## src/rtl/serial_word_framer.sv

```systemverilog
// serial_word_framer
// Deserialises a 1-bit stream (MSB first) into WIDTH-bit words and hands each
// word downstream through a one-entry valid/ready buffer. Alongside each word
// it registers all-ones / all-zeros flags, keeps a saturating count of
// consecutive all-ones words, and raises a sticky overflow flag when a
// completed word has nowhere to go.

module serial_word_framer #(
  parameter int WIDTH = 8,
  parameter int RUN_W = 4
) (
  input  logic             clk,
  input  logic             rst_n,
  input  logic             sync,
  input  logic             bit_in,
  input  logic             bit_valid,
  output logic [WIDTH-1:0] word_out,
  output logic             word_valid,
  input  logic             word_ready,
  output logic             all_ones,
  output logic             all_zeros,
  output logic [RUN_W-1:0] ones_run,
  output logic             overflow,
  input  logic             overflow_clr
);

  localparam int CNT_W = (WIDTH > 2) ? $clog2(WIDTH) : 1;
  localparam logic [CNT_W-1:0] LAST_BIT = CNT_W'(WIDTH - 1);

  logic [CNT_W-1:0] bitcnt;
  logic [WIDTH-1:0] shreg;
  logic [WIDTH-1:0] completed;
  logic             complete;
  logic             buf_free;
  logic             load;
  logic             drop;

  // A word completes on the last bit of a frame; sync restarts framing, so a
  // bit sampled together with sync can never complete a word.
  always_comb begin
    completed = {shreg[WIDTH-2:0], bit_in};
    complete  = bit_valid && !sync && (bitcnt == LAST_BIT);
    buf_free  = !word_valid || word_ready;
    load      = complete && buf_free;
    drop      = complete && !buf_free;
  end

  // Shift register and bit counter; sync discards the partial word and, with
  // a valid bit in the same cycle, that bit starts the new frame.
  always_ff @(posedge clk or negedge rst_n) begin
    if (!rst_n) begin
      bitcnt <= '0;
      shreg  <= '0;
    end else if (sync) begin
      if (bit_valid) begin
        bitcnt <= CNT_W'(1);
        shreg  <= {{(WIDTH-1){1'b0}}, bit_in};
      end else begin
        bitcnt <= '0;
        shreg  <= '0;
      end
    end else if (bit_valid) begin
      shreg <= {shreg[WIDTH-2:0], bit_in};
      if (bitcnt == LAST_BIT) begin
        bitcnt <= '0;
      end else begin
        bitcnt <= bitcnt + CNT_W'(1);
      end
    end
  end

  // One-entry output buffer: loads a completed word when free, otherwise
  // holds; a consume without a new word only drops word_valid.
  always_ff @(posedge clk or negedge rst_n) begin
    if (!rst_n) begin
      word_out   <= '0;
      word_valid <= 1'b0;
      all_ones   <= 1'b0;
      all_zeros  <= 1'b0;
      ones_run   <= '0;
    end else if (load) begin
      word_out   <= completed;
      word_valid <= 1'b1;
      all_ones   <= &completed;
      all_zeros  <= ~|completed;
      if (&completed) begin
        if (ones_run != {RUN_W{1'b1}}) begin
          ones_run <= ones_run + RUN_W'(1);
        end
      end else begin
        ones_run <= '0;
      end
    end else if (word_valid && word_ready) begin
      word_valid <= 1'b0;
    end
  end

  // Sticky overflow: a drop wins over a simultaneous clear.
  always_ff @(posedge clk or negedge rst_n) begin
    if (!rst_n) begin
      overflow <= 1'b0;
    end else if (drop) begin
      overflow <= 1'b1;
    end else if (overflow_clr) begin
      overflow <= 1'b0;
    end
  end

endmodule
```

## config.mk

```make
export PLATFORM = ihp-sg13g2
export DESIGN_NAME = serial_word_framer
export DESIGN_NICKNAME = d
export VERILOG_FILES = /design/src/rtl/serial_word_framer.sv
export SDC_FILE = /design/constraint.sdc
export NUM_CORES = 1
export LEC_CHECK = 0
export ABC_AREA = 1
export BUFFER_PORTS_ARGS = -buffer_cell sg13g2_buf_4
export CAP_MARGIN = 25
export CORE_MARGIN = 20
export CORE_UTILIZATION = 49
export DETAILED_ROUTE_END_ITERATION = 8
export PLACE_DENSITY_LB_ADDON = 0.05
export SYNTH_ARGS = -nofsm -noshare
export SYNTH_HDL_FRONTEND = slang
export SYNTH_SLANG_ARGS = --single-unit
```

## constraint.sdc

```tcl
create_clock -name clk -period 0.8 [get_ports clk]
set_input_delay 0.08 -clock clk [delete_from_list [all_inputs] [get_ports clk]]
set_output_delay 0.08 -clock clk [all_outputs]
set_load 0.005 [all_outputs]
```

== Word level (Yosys, flattened, before mapping) ==
Index checks and enable logic that the tools add are counted.

* Register bits: 26
* Bits in latches: 0
* Memory bits (writable): 0
* ROM bits: 0
* Bits of input ports: 7
* Output and inout bits: 16
* Logic and storage cells: 42
* Memories: 0

* $add $sub $neg: 2
* Multiply operators: 0
* Div/mod/pow operators: 0
* Magnitude comparators: 0
* Eq/ne operators: 3
* Shifts and indexed selects: 0
* Mux-type cells: 13
* Bitwise gates (word level): 0
* Reduce and logical (&&, ||, !) cells: 16

{| class="wikitable"
|+ Operators with widths
! operator !! count
|-
| $mux W7 || 2
|-
| $mux W3 || 3
|-
| $mux W4 || 2
|-
| $reduce_and A8 Y1 || 1
|-
| $reduce_or A8 Y1 || 1
|-
| $mux W1 || 6
|-
| $reduce_bool A2 Y1 || 3
|-
| $logic_and A1 B1 Y1 || 5
|-
| $add A4 B1 Y4 const B || 1
|-
| $logic_not A1 Y1 || 4
|-
| $ne A4 B4 Y1 const B || 1
|-
| $add A3 B1 Y3 const B || 1
|-
| $eq A3 B3 Y1 const B || 1
|-
| $ne A2 B1 Y1 const B || 1
|-
| $reduce_and A2 Y1 || 1
|-
| $logic_or A1 B1 Y1 || 1
|}

== Longest topological paths before layout ==
Gate-level depths: netlist of the first run.

* Depth after elaboration: 5
* Depth in mapped cells: 8
* Depth with buffers taken out: 8

== Worst setup path before layout of the first run ==
Ideal clock, no wire load.

* Kind: register -> register
* Start: register bitcnt[0]
* End: register word_out[0]
* Arrival: 0.702 ns
* Path slack: -0.028 ns
* Stages on the path, launching flop included: 6
* Cells stage by stage: dfrbpq_1 nand3_1 nor2_2 nand2_2 buf_8 o21ai_1

* Longest elaborated chain between the ends: 3

{| class="wikitable"
|+ Ends and longest elaborated chain
! element !! RTL line !! text
|-
| from (decl) || 30 || <nowiki>logic [CNT_W-1:0] bitcnt;</nowiki>
|-
| from (signal assigned) || 67 || <nowiki>bitcnt <= bitcnt + CNT_W'(1);</nowiki>
|-
| $eq A3 B3 Y1 || 42 || <nowiki>complete = bit_valid && !sync && (bitcnt == LAST_BIT);</nowiki>
|-
| $logic_and A1 B1 Y1 || 42 ||
|-
| $logic_and A1 B1 Y1 || 44 || <nowiki>load = complete && buf_free;</nowiki>
|-
| to (signal assigned) || 82 || <nowiki>word_out <= completed;</nowiki>
|-
| to (decl) || 17 || <nowiki>output logic [WIDTH-1:0] word_out,</nowiki>
|}

Every way passes these cells.
A chain may end at the register's enable or synchronous reset.

== Worst setup path in the final report of the first run ==
* Start: register bitcnt[1]
* End: register word_out[1]

The elaborated chain is that of the path after synthesis.

==> impl_metrics.yaml, run 1 <==
grt:
  grt_usage: 0.0539
  grt-ovfl-total: 0
  grt_start_max_net_pins: 9
  grt_pass1_wl_um: 6570
  antenna_found_initial: 0
  grt_pass1_vias: 1128
placed_design:
  port_buffers: 22
  place_hpwl_um: 3010
  gp_congestion: 0.470
  post-place-ws_ns: -0.0656
  place_area_um2: 2660
finish:
  stdcell_area_um2: 2810
  nets: 202
  antenna_cells: 0
  drive_gt1_frac: 0.260
  area_growth_pct: 34.2
  layout_common_cells: "35 x buf_1, 31 x nand2_1, 24 x dfrbpq_1"
  layout_commonest_cell: "buf_1"
job:
  maxCapViolations: 0
yosys:
  syn_inst: 128
  synth_warnings: 1
  synth_area_per_cell_um2: 16.4
  synth_cell_type_count: 17
  syn-cell-area_um2: 2100
  syn_nets: 135
  synth_seq_cells: 26
  yosysSeqAreaShare: 0.607
setup_path:
  worstPathCellList: "nand3_1 -> buf_1 -> nor3_2 -> buf_2 -> buf_1 -> o21ai_1"
  critical_path_class: "reg -> reg"
  end_kind: "register"
  timing.critical_path.mode_cell: "buf_1"
  slowest_stage: "dfrbpq_1"
  cp_num_buf_inv: 3
  cp_top_family: "buffers and inverters"
  required_ns: 0.90
  cp.arrival_ns: 1.00
  cp-start-kind: "register"
  crit_fanout: 4
  crit_path_max_incr_delay_ns: 0.20
outcome:
  run_status: "complete, but fails checks"
  violations: "setup timing"
power_and_ir_drop:
  p_sw_w: 0.000375
  power_w: 0.00239
  seq_power_share: 0.755
  p_leak_nw: 83.8
  p_int_w: 0.00201
  p_clk_frac: 0.180
  swShare: 0.157
  power_density_nw_per_um2: 848
  ir_drop_mv: 21.1
  power_frac_comb: 0.065
drt:
  first_pass_iters: 3
  drtIter0Drc: 33
  routed_wl_um: 3930
  vias: 1043
  viasPerCell: 5.32
  detail-route-antenna-nets: 0
  wire_per_inst_um: 20.0
  drc: 0
clocking:
  clkTransAtPathRegs_ns: 0.08
  ctsRootBufferMaster: "buf_2"
  cts-buffers-inserted: 5
  cts_buffer_depth: 2
  clock-sinks: 26
  clk_latency_ns: 0.21
  htreeDepth: 2
  cts_tree: "built"
  hold_buffers: 0
floorplan:
  well_tap_count: 0
  ios: 23
  start_util: 0.535
  dieWidth_um: 105
  die_y_um: 105
  dieArea_um2: 11100
  placementRows: 16
  core_area_um2: 3920
sta:
  fin_skew_ns: 0.00618
  slew-limit-headroom: 0.920
  drv_fanout: 0
  setup_slack_ns: -0.101
  finalSetupViolations: 14
  slew_violations: 0
  worst_slew_pin_slew_ns: 0.199
  max_clock_freq_ghz: 1.11
  min_period_ns: 0.901
  min_period_over_period: 1.13
  finalHoldViolCount: 0
  rsz0062_at_grt: "true"
hold_path:
  hp-class: "in -> reg"
## metal layers
layer | vias to the layer above | track usage | routed length [um]
Metal5 | - | 0 | 0
Metal1 | 565 | - | -
Metal3 | 6 | 0.0850 | 1780
Metal2 | 472 | 0.137 | 2120
Metal4 | 0 | 0 | 26
## kinds of logic after synthesis
kind of cell | share of synthesized area
AND/OR/NAND/NOR | 0.221
AO/OA/AOI/OAI | 0.110
flip-flops | 0.607
buffers and inverters | 0.0614
## power groups by stage
stage	registers (W)	logic [W]	clock network [W]
3_3_place_gp	0.00184	0.000152	0
2_1_floorplan	0.00184	0.0000419	0
3_5_place_dp	0.00184	0.000155	0
5_1_grt	0.00180	0.000173	0.000480
4_1_cts	0.00180	0.000157	0.000442
6_report	0.00180	0.000155	0.000429
## timing repair
action | 4_1_cts | 5_1_grt
endpoints found under the setup margin | 14 | 17
pin swaps | 5 | 6
setup buffers | 6 | 1
gates resized for setup | 4 | 10
## worst register-to-register path: stages (launching register included)
cell,delay [ns]
dfrbpq_1,0.20
nand3_1,0.11
buf_1,0.10
nor3_2,0.13
buf_2,0.13
buf_1,0.07
o21ai_1,0.05
## sequential cells by signal (all words and copies together), names as in the netlist
name and cells:
all_ones 1, all_zeros 1, bitcnt 3, ones_run 4
overflow 1, shreg 7, word_out 8, word_valid 1
## Yosys cell counts, drive strengths merged
cell | instances | share of area
nor3 | 4 | 0.021
a21o | 1 | 0.0061
nor4 | 2 | 0.010
nand2 | 36 | 0.13
dfrbpq | 26 | 0.61
nor2 | 12 | 0.047
a21oi | 5 | 0.022
o21ai | 19 | 0.082
nor2b | 2 | 0.0087
inv | 18 | 0.050
buf | 1 | 0.011
nand3 | 2 | 0.0087
## cell type report
type	instances	area (um2)
clock inverter	2	10.9
fill	198	1100
inverter	18	105
sequential	26	1280
multi-input combinational	83	737
timing repair buffer	61	631
clock buffer	6	52.6
## through the flow
stage               setup TNS (ns)  std cells  hold WS (ns)   util
floorplan                   -0.182        128         0.139      -
global placement            -0.355        183         0.237  0.678
detailed placement          -0.519        183         0.237  0.678
CTS                         -0.902        197        0.0117  0.711
global route                 -2.05        196        0.0152  0.718
finish                      -0.906        196        0.0184  0.718
## final timing paths
path                               from     endpoint  slack, ns  cells after the start
min in group asynchronous         rst_n  word_out[4]       0.07                      1
min                        overflow_clr     overflow       0.02                      2
max in group asynchronous         rst_n     shreg[6]       0.47                      2
min reg2reg                 word_out[2]  word_out[2]       0.30                      2
max reg2reg                   bitcnt[1]  word_out[1]      -0.10                      6
max                           bitcnt[1]  word_out[1]      -0.10                      6
(Power assumes the default switching activity.)
==> inputs of run 2 (changes only) <==
CAP_MARGIN = 20   (was 25)
TNS_END_PERCENT = 1   (was not set)
==> impl_metrics.yaml, run 2 (synthesis gave the netlist of run 1 again) <==
sta:
  worst_slew_pin_slew_ns: 0.163
  max_clock_freq_ghz: 1.13
  rsz0062_at_grt: "true"
  slew-limit-headroom: 0.935
  finalHoldViolCount: 0
  setup_slack_ns: -0.0817
  min_period_ns: 0.882
  drv_fanout: 0
  fin_skew_ns: 0.00118
  min_period_over_period: 1.10
  slew_violations: 0
  finalSetupViolations: 14
drt:
  drc: 0
  first_pass_iters: 4
  vias: 1005
  routed_wl_um: 3830
  detail-route-antenna-nets: 0
  drtIter0Drc: 44
  wire_per_inst_um: 19.7
  viasPerCell: 5.18
placed_design:
  post-place-ws_ns: -0.0808
  port_buffers: 22
  dp_cells: 183
  gp_congestion: 0.458
  place_hpwl_um: 3060
clocking:
  clock-sinks: 26
  cts_tree: "built"
  clkTransAtPathRegs_ns: 0.07
  clk_latency_ns: 0.20
  cts_buffer_depth: 2
  cts-buffers-inserted: 5
  ctsRootBufferMaster: "buf_2"
  htreeDepth: 2
setup_path:
  required_ns: 0.89
  rrSetupSlack_ns: -0.08
  cp-start-kind: "register"
  r2r_start: "bitcnt[0]"
  critical_path_class: "reg -> reg"
  worstPathCellList: "nand3_1 -> nor2_2 -> nand2_2 -> nor2_2 -> nand2_1 -> nand2_1"
  ff2ff_path_depth: 6
  startpoint: "bitcnt[0]"
  cp.arrival_ns: 0.97
  end_kind: "register"
  crit_fanout: 5
  crit_path_max_incr_delay_ns: 0.20
  slowest_stage: "dfrbpq_2"
finish:
  drive_gt1_frac: 0.227
  fillers: 189
  nets: 201
  reg.largest.list: "word_out: 8 flops, shreg: 7 flops, ones_run: 4 flops"
  antenna_cells: 0
  layout_common_cells: "34 x nand2_1, 32 x buf_1, 25 x dfrbpq_1"
  layout_commonest_cell: "nand2_1"
  largest_register_ff_count: 8
  regMostFlops: "word_out"
  finalNonFillerCells: 194
  area_growth_pct: 32.4
job:
  maxCapViolations: 0
outcome:
  run_status: "complete, but fails checks"
  violations: "setup timing"
hold_path:
  min-delay-start: "sync"
  hold_depth: 2
  hp-class: "in -> reg"
power_and_ir_drop:
  ir_drop_mv: 7.53
  power_density_nw_per_um2: 850
  p_leak_nw: 87.1
floorplan:
  die_y_um: 105
  ios: 23
  dieArea_um2: 11100
  placementRows: 16
  core_area_um2: 3920
  well_tap_count: 0
  start_util: 0.535
  dieWidth_um: 105
grt:
  grt_usage: 0.0520
  grt_pass1_vias: 1065
  grt_pass1_wl_um: 6230
  antenna_found_initial: 0
  grt_start_max_net_pins: 9
  grt-ovfl-total: 0
run 2: power by group:
group | switching [W] | internal (W)
sequential | 0.0000157 | 0.00179
clock | 0.000263 | 0.000133
combinational | 0.0000782 | 0.0000832
run 2: path summary, 6_finish.rpt:
path | end
worst max-delay path | ones_run[0]
worst max register to register | ones_run[0]
max in group asynchronous | bitcnt[2]
worst min-delay path | bitcnt[1]
min in group asynchronous | shreg[6]
worst min register to register | word_out[4]
run 2: timing repair:
item | in CTS | in global routing
pin swaps | 6 | 3
hold endpoints to repair | 0 | 1
resized for setup | 2 | 3
hold buffers | 0 | 1
endpoints found under the setup margin | 15 | 17
setup buffers | 3 | 0
run 2: area by class of cell:
| cell class | count | area (um2) | area share |
|---|---|---|---|
| inverters | 18 | 105 | 0.0379 |
| repair buffers | 60 | 624 | 0.225 |
| multi-input cells | 83 | 717 | 0.258 |
| clock buffers | 5 | 45.4 | 0.0163 |
| clock inverters | 2 | 10.9 | 0.00392 |
| flip-flops and latches | 26 | 1280 | 0.459 |
run 2: metal layers:
layer | vias to the layer above | GRT usage | wire [um]
Metal2 | 431 | 0.136 | 2120
Metal3 | 14 | 0.0793 | 1660
Metal4 | 0 | 0 | 55
Metal1 | 560 | - | -
Metal5 | - | 0 | 0
run 2: per-stage QoR:
step / cell area, um2 / TNS [ns] / utilization / hold WS, ns / total power [W]
4_1_cts: 2740 / -0.821 / 0.700 / 0.00351 / 0.00237
2_1_floorplan: 2100 / -0.224 / - / 0.139 / 0.00189
6_report: 2780 / -0.830 / 0.709 / 0.0124 / 0.00236
5_1_grt: 2780 / -2.01 / 0.709 / 0.000458 / 0.00243
3_5_place_dp: 2660 / -0.724 / 0.679 / 0.229 / 0.00200
3_3_place_gp: 2660 / -0.189 / 0.679 / 0.229 / 0.00199
run 2: worst max-delay path, delay by kind of cell (launching register included):
kind | cells | cell delay (ns)
and+or+nand+nor | 6 | 0.57
DFF | 1 | 0.20
==> inputs of run 3 (changes only) <==
CORE_UTILIZATION = 50   (was 49)
clock period = 1 ns   (was 0.8 ns; I/O delays follow)
==> impl_metrics.yaml, run 3 (synthesis gave the netlist of run 1 again) <==
sta:
  slew-limit-headroom: 0.907
  min_period_over_period: 0.928
  finalSetupViolations: 0
  drv_fanout: 0
  rsz0062_at_grt: "true"
  min_period_ns: 0.928
  fin_skew_ns: 0.00439
  holdWs_ns: 0.0408
  finalHoldViolCount: 0
  max_clock_freq_ghz: 1.08
  worst_slew_pin_slew_ns: 0.233
  setup_slack_ns: 0.0719
  fin_setup_tns_ns: 0
  slew_violations: 0
grt:
  antenna_found_initial: 0
  grt_start_max_net_pins: 9
  grt-ovfl-total: 0
  grt_usage: 0.0515
  grt_pass1_vias: 946
  grt_pass1_wl_um: 5930
setup_path:
  cp-start-kind: "register"
  rrSetupSlack_ns: 0.07
  worstReg2RegEnd: "ones_run[2]"
  ff2ff_path_depth: 6
  crit_fanout: 6
  end_kind: "register"
  required_ns: 1.10
  critical_path_class: "reg -> reg"
  r2r_start: "shreg[1]"
  cp.arrival_ns: 1.03
floorplan:
  dieWidth_um: 105
  dieArea_um2: 11000
  placementRows: 16
  core_area_um2: 3890
  die_y_um: 105
  well_tap_count: 0
  ios: 23
  start_util: 0.539
finish:
  antenna_cells: 0
  stdcell_area_um2: 2520
  largest_register_ff_count: 8
  fillers: 204
  area_growth_pct: 20.3
  layout_commonest_cell: "nand2_1"
  regMostFlops: "word_out"
  nets: 171
  drive_gt1_frac: 0.250
  reg.largest.list: "word_out: 8 flops, shreg: 7 flops, ones_run: 4 flops"
  layout_common_cells: "34 x nand2_1, 23 x dfrbpq_1, 22 x buf_4"
clocking:
  cts-buffers-inserted: 5
  cts_buffer_depth: 2
  clkTransAtPathRegs_ns: 0.08
  htreeDepth: 2
  clk_latency_ns: 0.21
  cts_tree: "built"
  ctsRootBufferMaster: "buf_2"
  clock-sinks: 26
  hold_buffers: 0
power_and_ir_drop:
  p_leak_nw: 99.0
  ir_drop_mv: 5.52
  power_density_nw_per_um2: 747
  power_w: 0.00189
drt:
  wire_per_inst_um: 22.6
  routed_wl_um: 3710
  first_pass_iters: 4
  drtIter0Drc: 36
  viasPerCell: 5.85
  detail-route-antenna-nets: 0
  vias: 960
  drc: 0
hold_path:
  holdPathEnd: "bitcnt[1]"
  hold_depth: 2
  min-delay-start: "sync"
  hp-class: "in -> reg"
placed_design:
  port_buffers: 22
  place_hpwl_um: 2850
  place_area_um2: 2440
  gp_congestion: 0.481
  post-place-ws_ns: 0.0482
outcome:
  run_status: "finished, final reports clean"
job:
  maxCapViolations: 0
## run 3: changes by cell type in the layout (fill, tap and decap cells not counted), moves of 2 or more
cell and change:
buf_1 -26, buf_4 -2, dfrbpq_1 -2, dfrbpq_2 +2
## run 3: layout make-up
cell class              instances  area, um2  share of cell area
clock buffers                   5       45.4              0.0180
clock inverters                 2       10.9             0.00431
inverters                      18        105              0.0417
multi-input cells              83        702               0.278
flip-flops and latches         26       1280               0.507
repair buffers                 30        381               0.151
## run 3: where the power goes
group	internal (W)	total [W]	switching, W
Clock	0.000107	0.000329	0.000222
Combinational	0.0000559	0.000110	0.0000540
Sequential	0.00143	0.00145	0.0000176
Total	0.00159	0.00189	0.000293
## run 3: worst max-delay path by stage
stage / startpoint / endpoint / slack, ns / cells after the start
floorplan: bitcnt[0] / word_out[0] / 0.17 / 5
global placement: bitcnt[0] / word_out[2] / 0.10 / 5
detailed placement: bitcnt[0] / word_out[7] / 0.05 / 6
CTS: bitcnt[0] / word_out[7] / 0.03 / 5
global route: bitcnt[2] / word_out[5] / -0.006 / 5
finish: shreg[1] / ones_run[2] / 0.07 / 6
## run 3: worst max-delay path, stage by stage (launching register included)
cell      delay (ns)
dfrbpq_1        0.24
nand2_1         0.07
nor2_1          0.08
nand2_2         0.12
o21ai_1         0.19
nand2_1         0.08
nand2_1         0.04
## run 3: what timing repair did
action,4_1_cts,5_1_grt
resized for setup,0,7
setup endpoints to repair,0,11
setup buffers,0,1
endpoints found under the hold margin,0,0
## run 3: metal layers
metal | vias to the layer above | GRT usage | wire length (um)
Metal2 | 450 | 0.136 | 1970
Metal5 | - | 0 | 0
Metal3 | 13 | 0.0774 | 1650
Metal4 | 0 | 0 | 85
Metal1 | 497 | - | -
## run 3: metrics by stage
| stage | instances | util |
|---|---|---|
| finish | 164 | 0.649 |
| CTS | 163 | 0.643 |
| global route | 164 | 0.649 |
| floorplan | 128 | - |
| global placement | 156 | 0.628 |
| detailed placement | 156 | 0.628 |
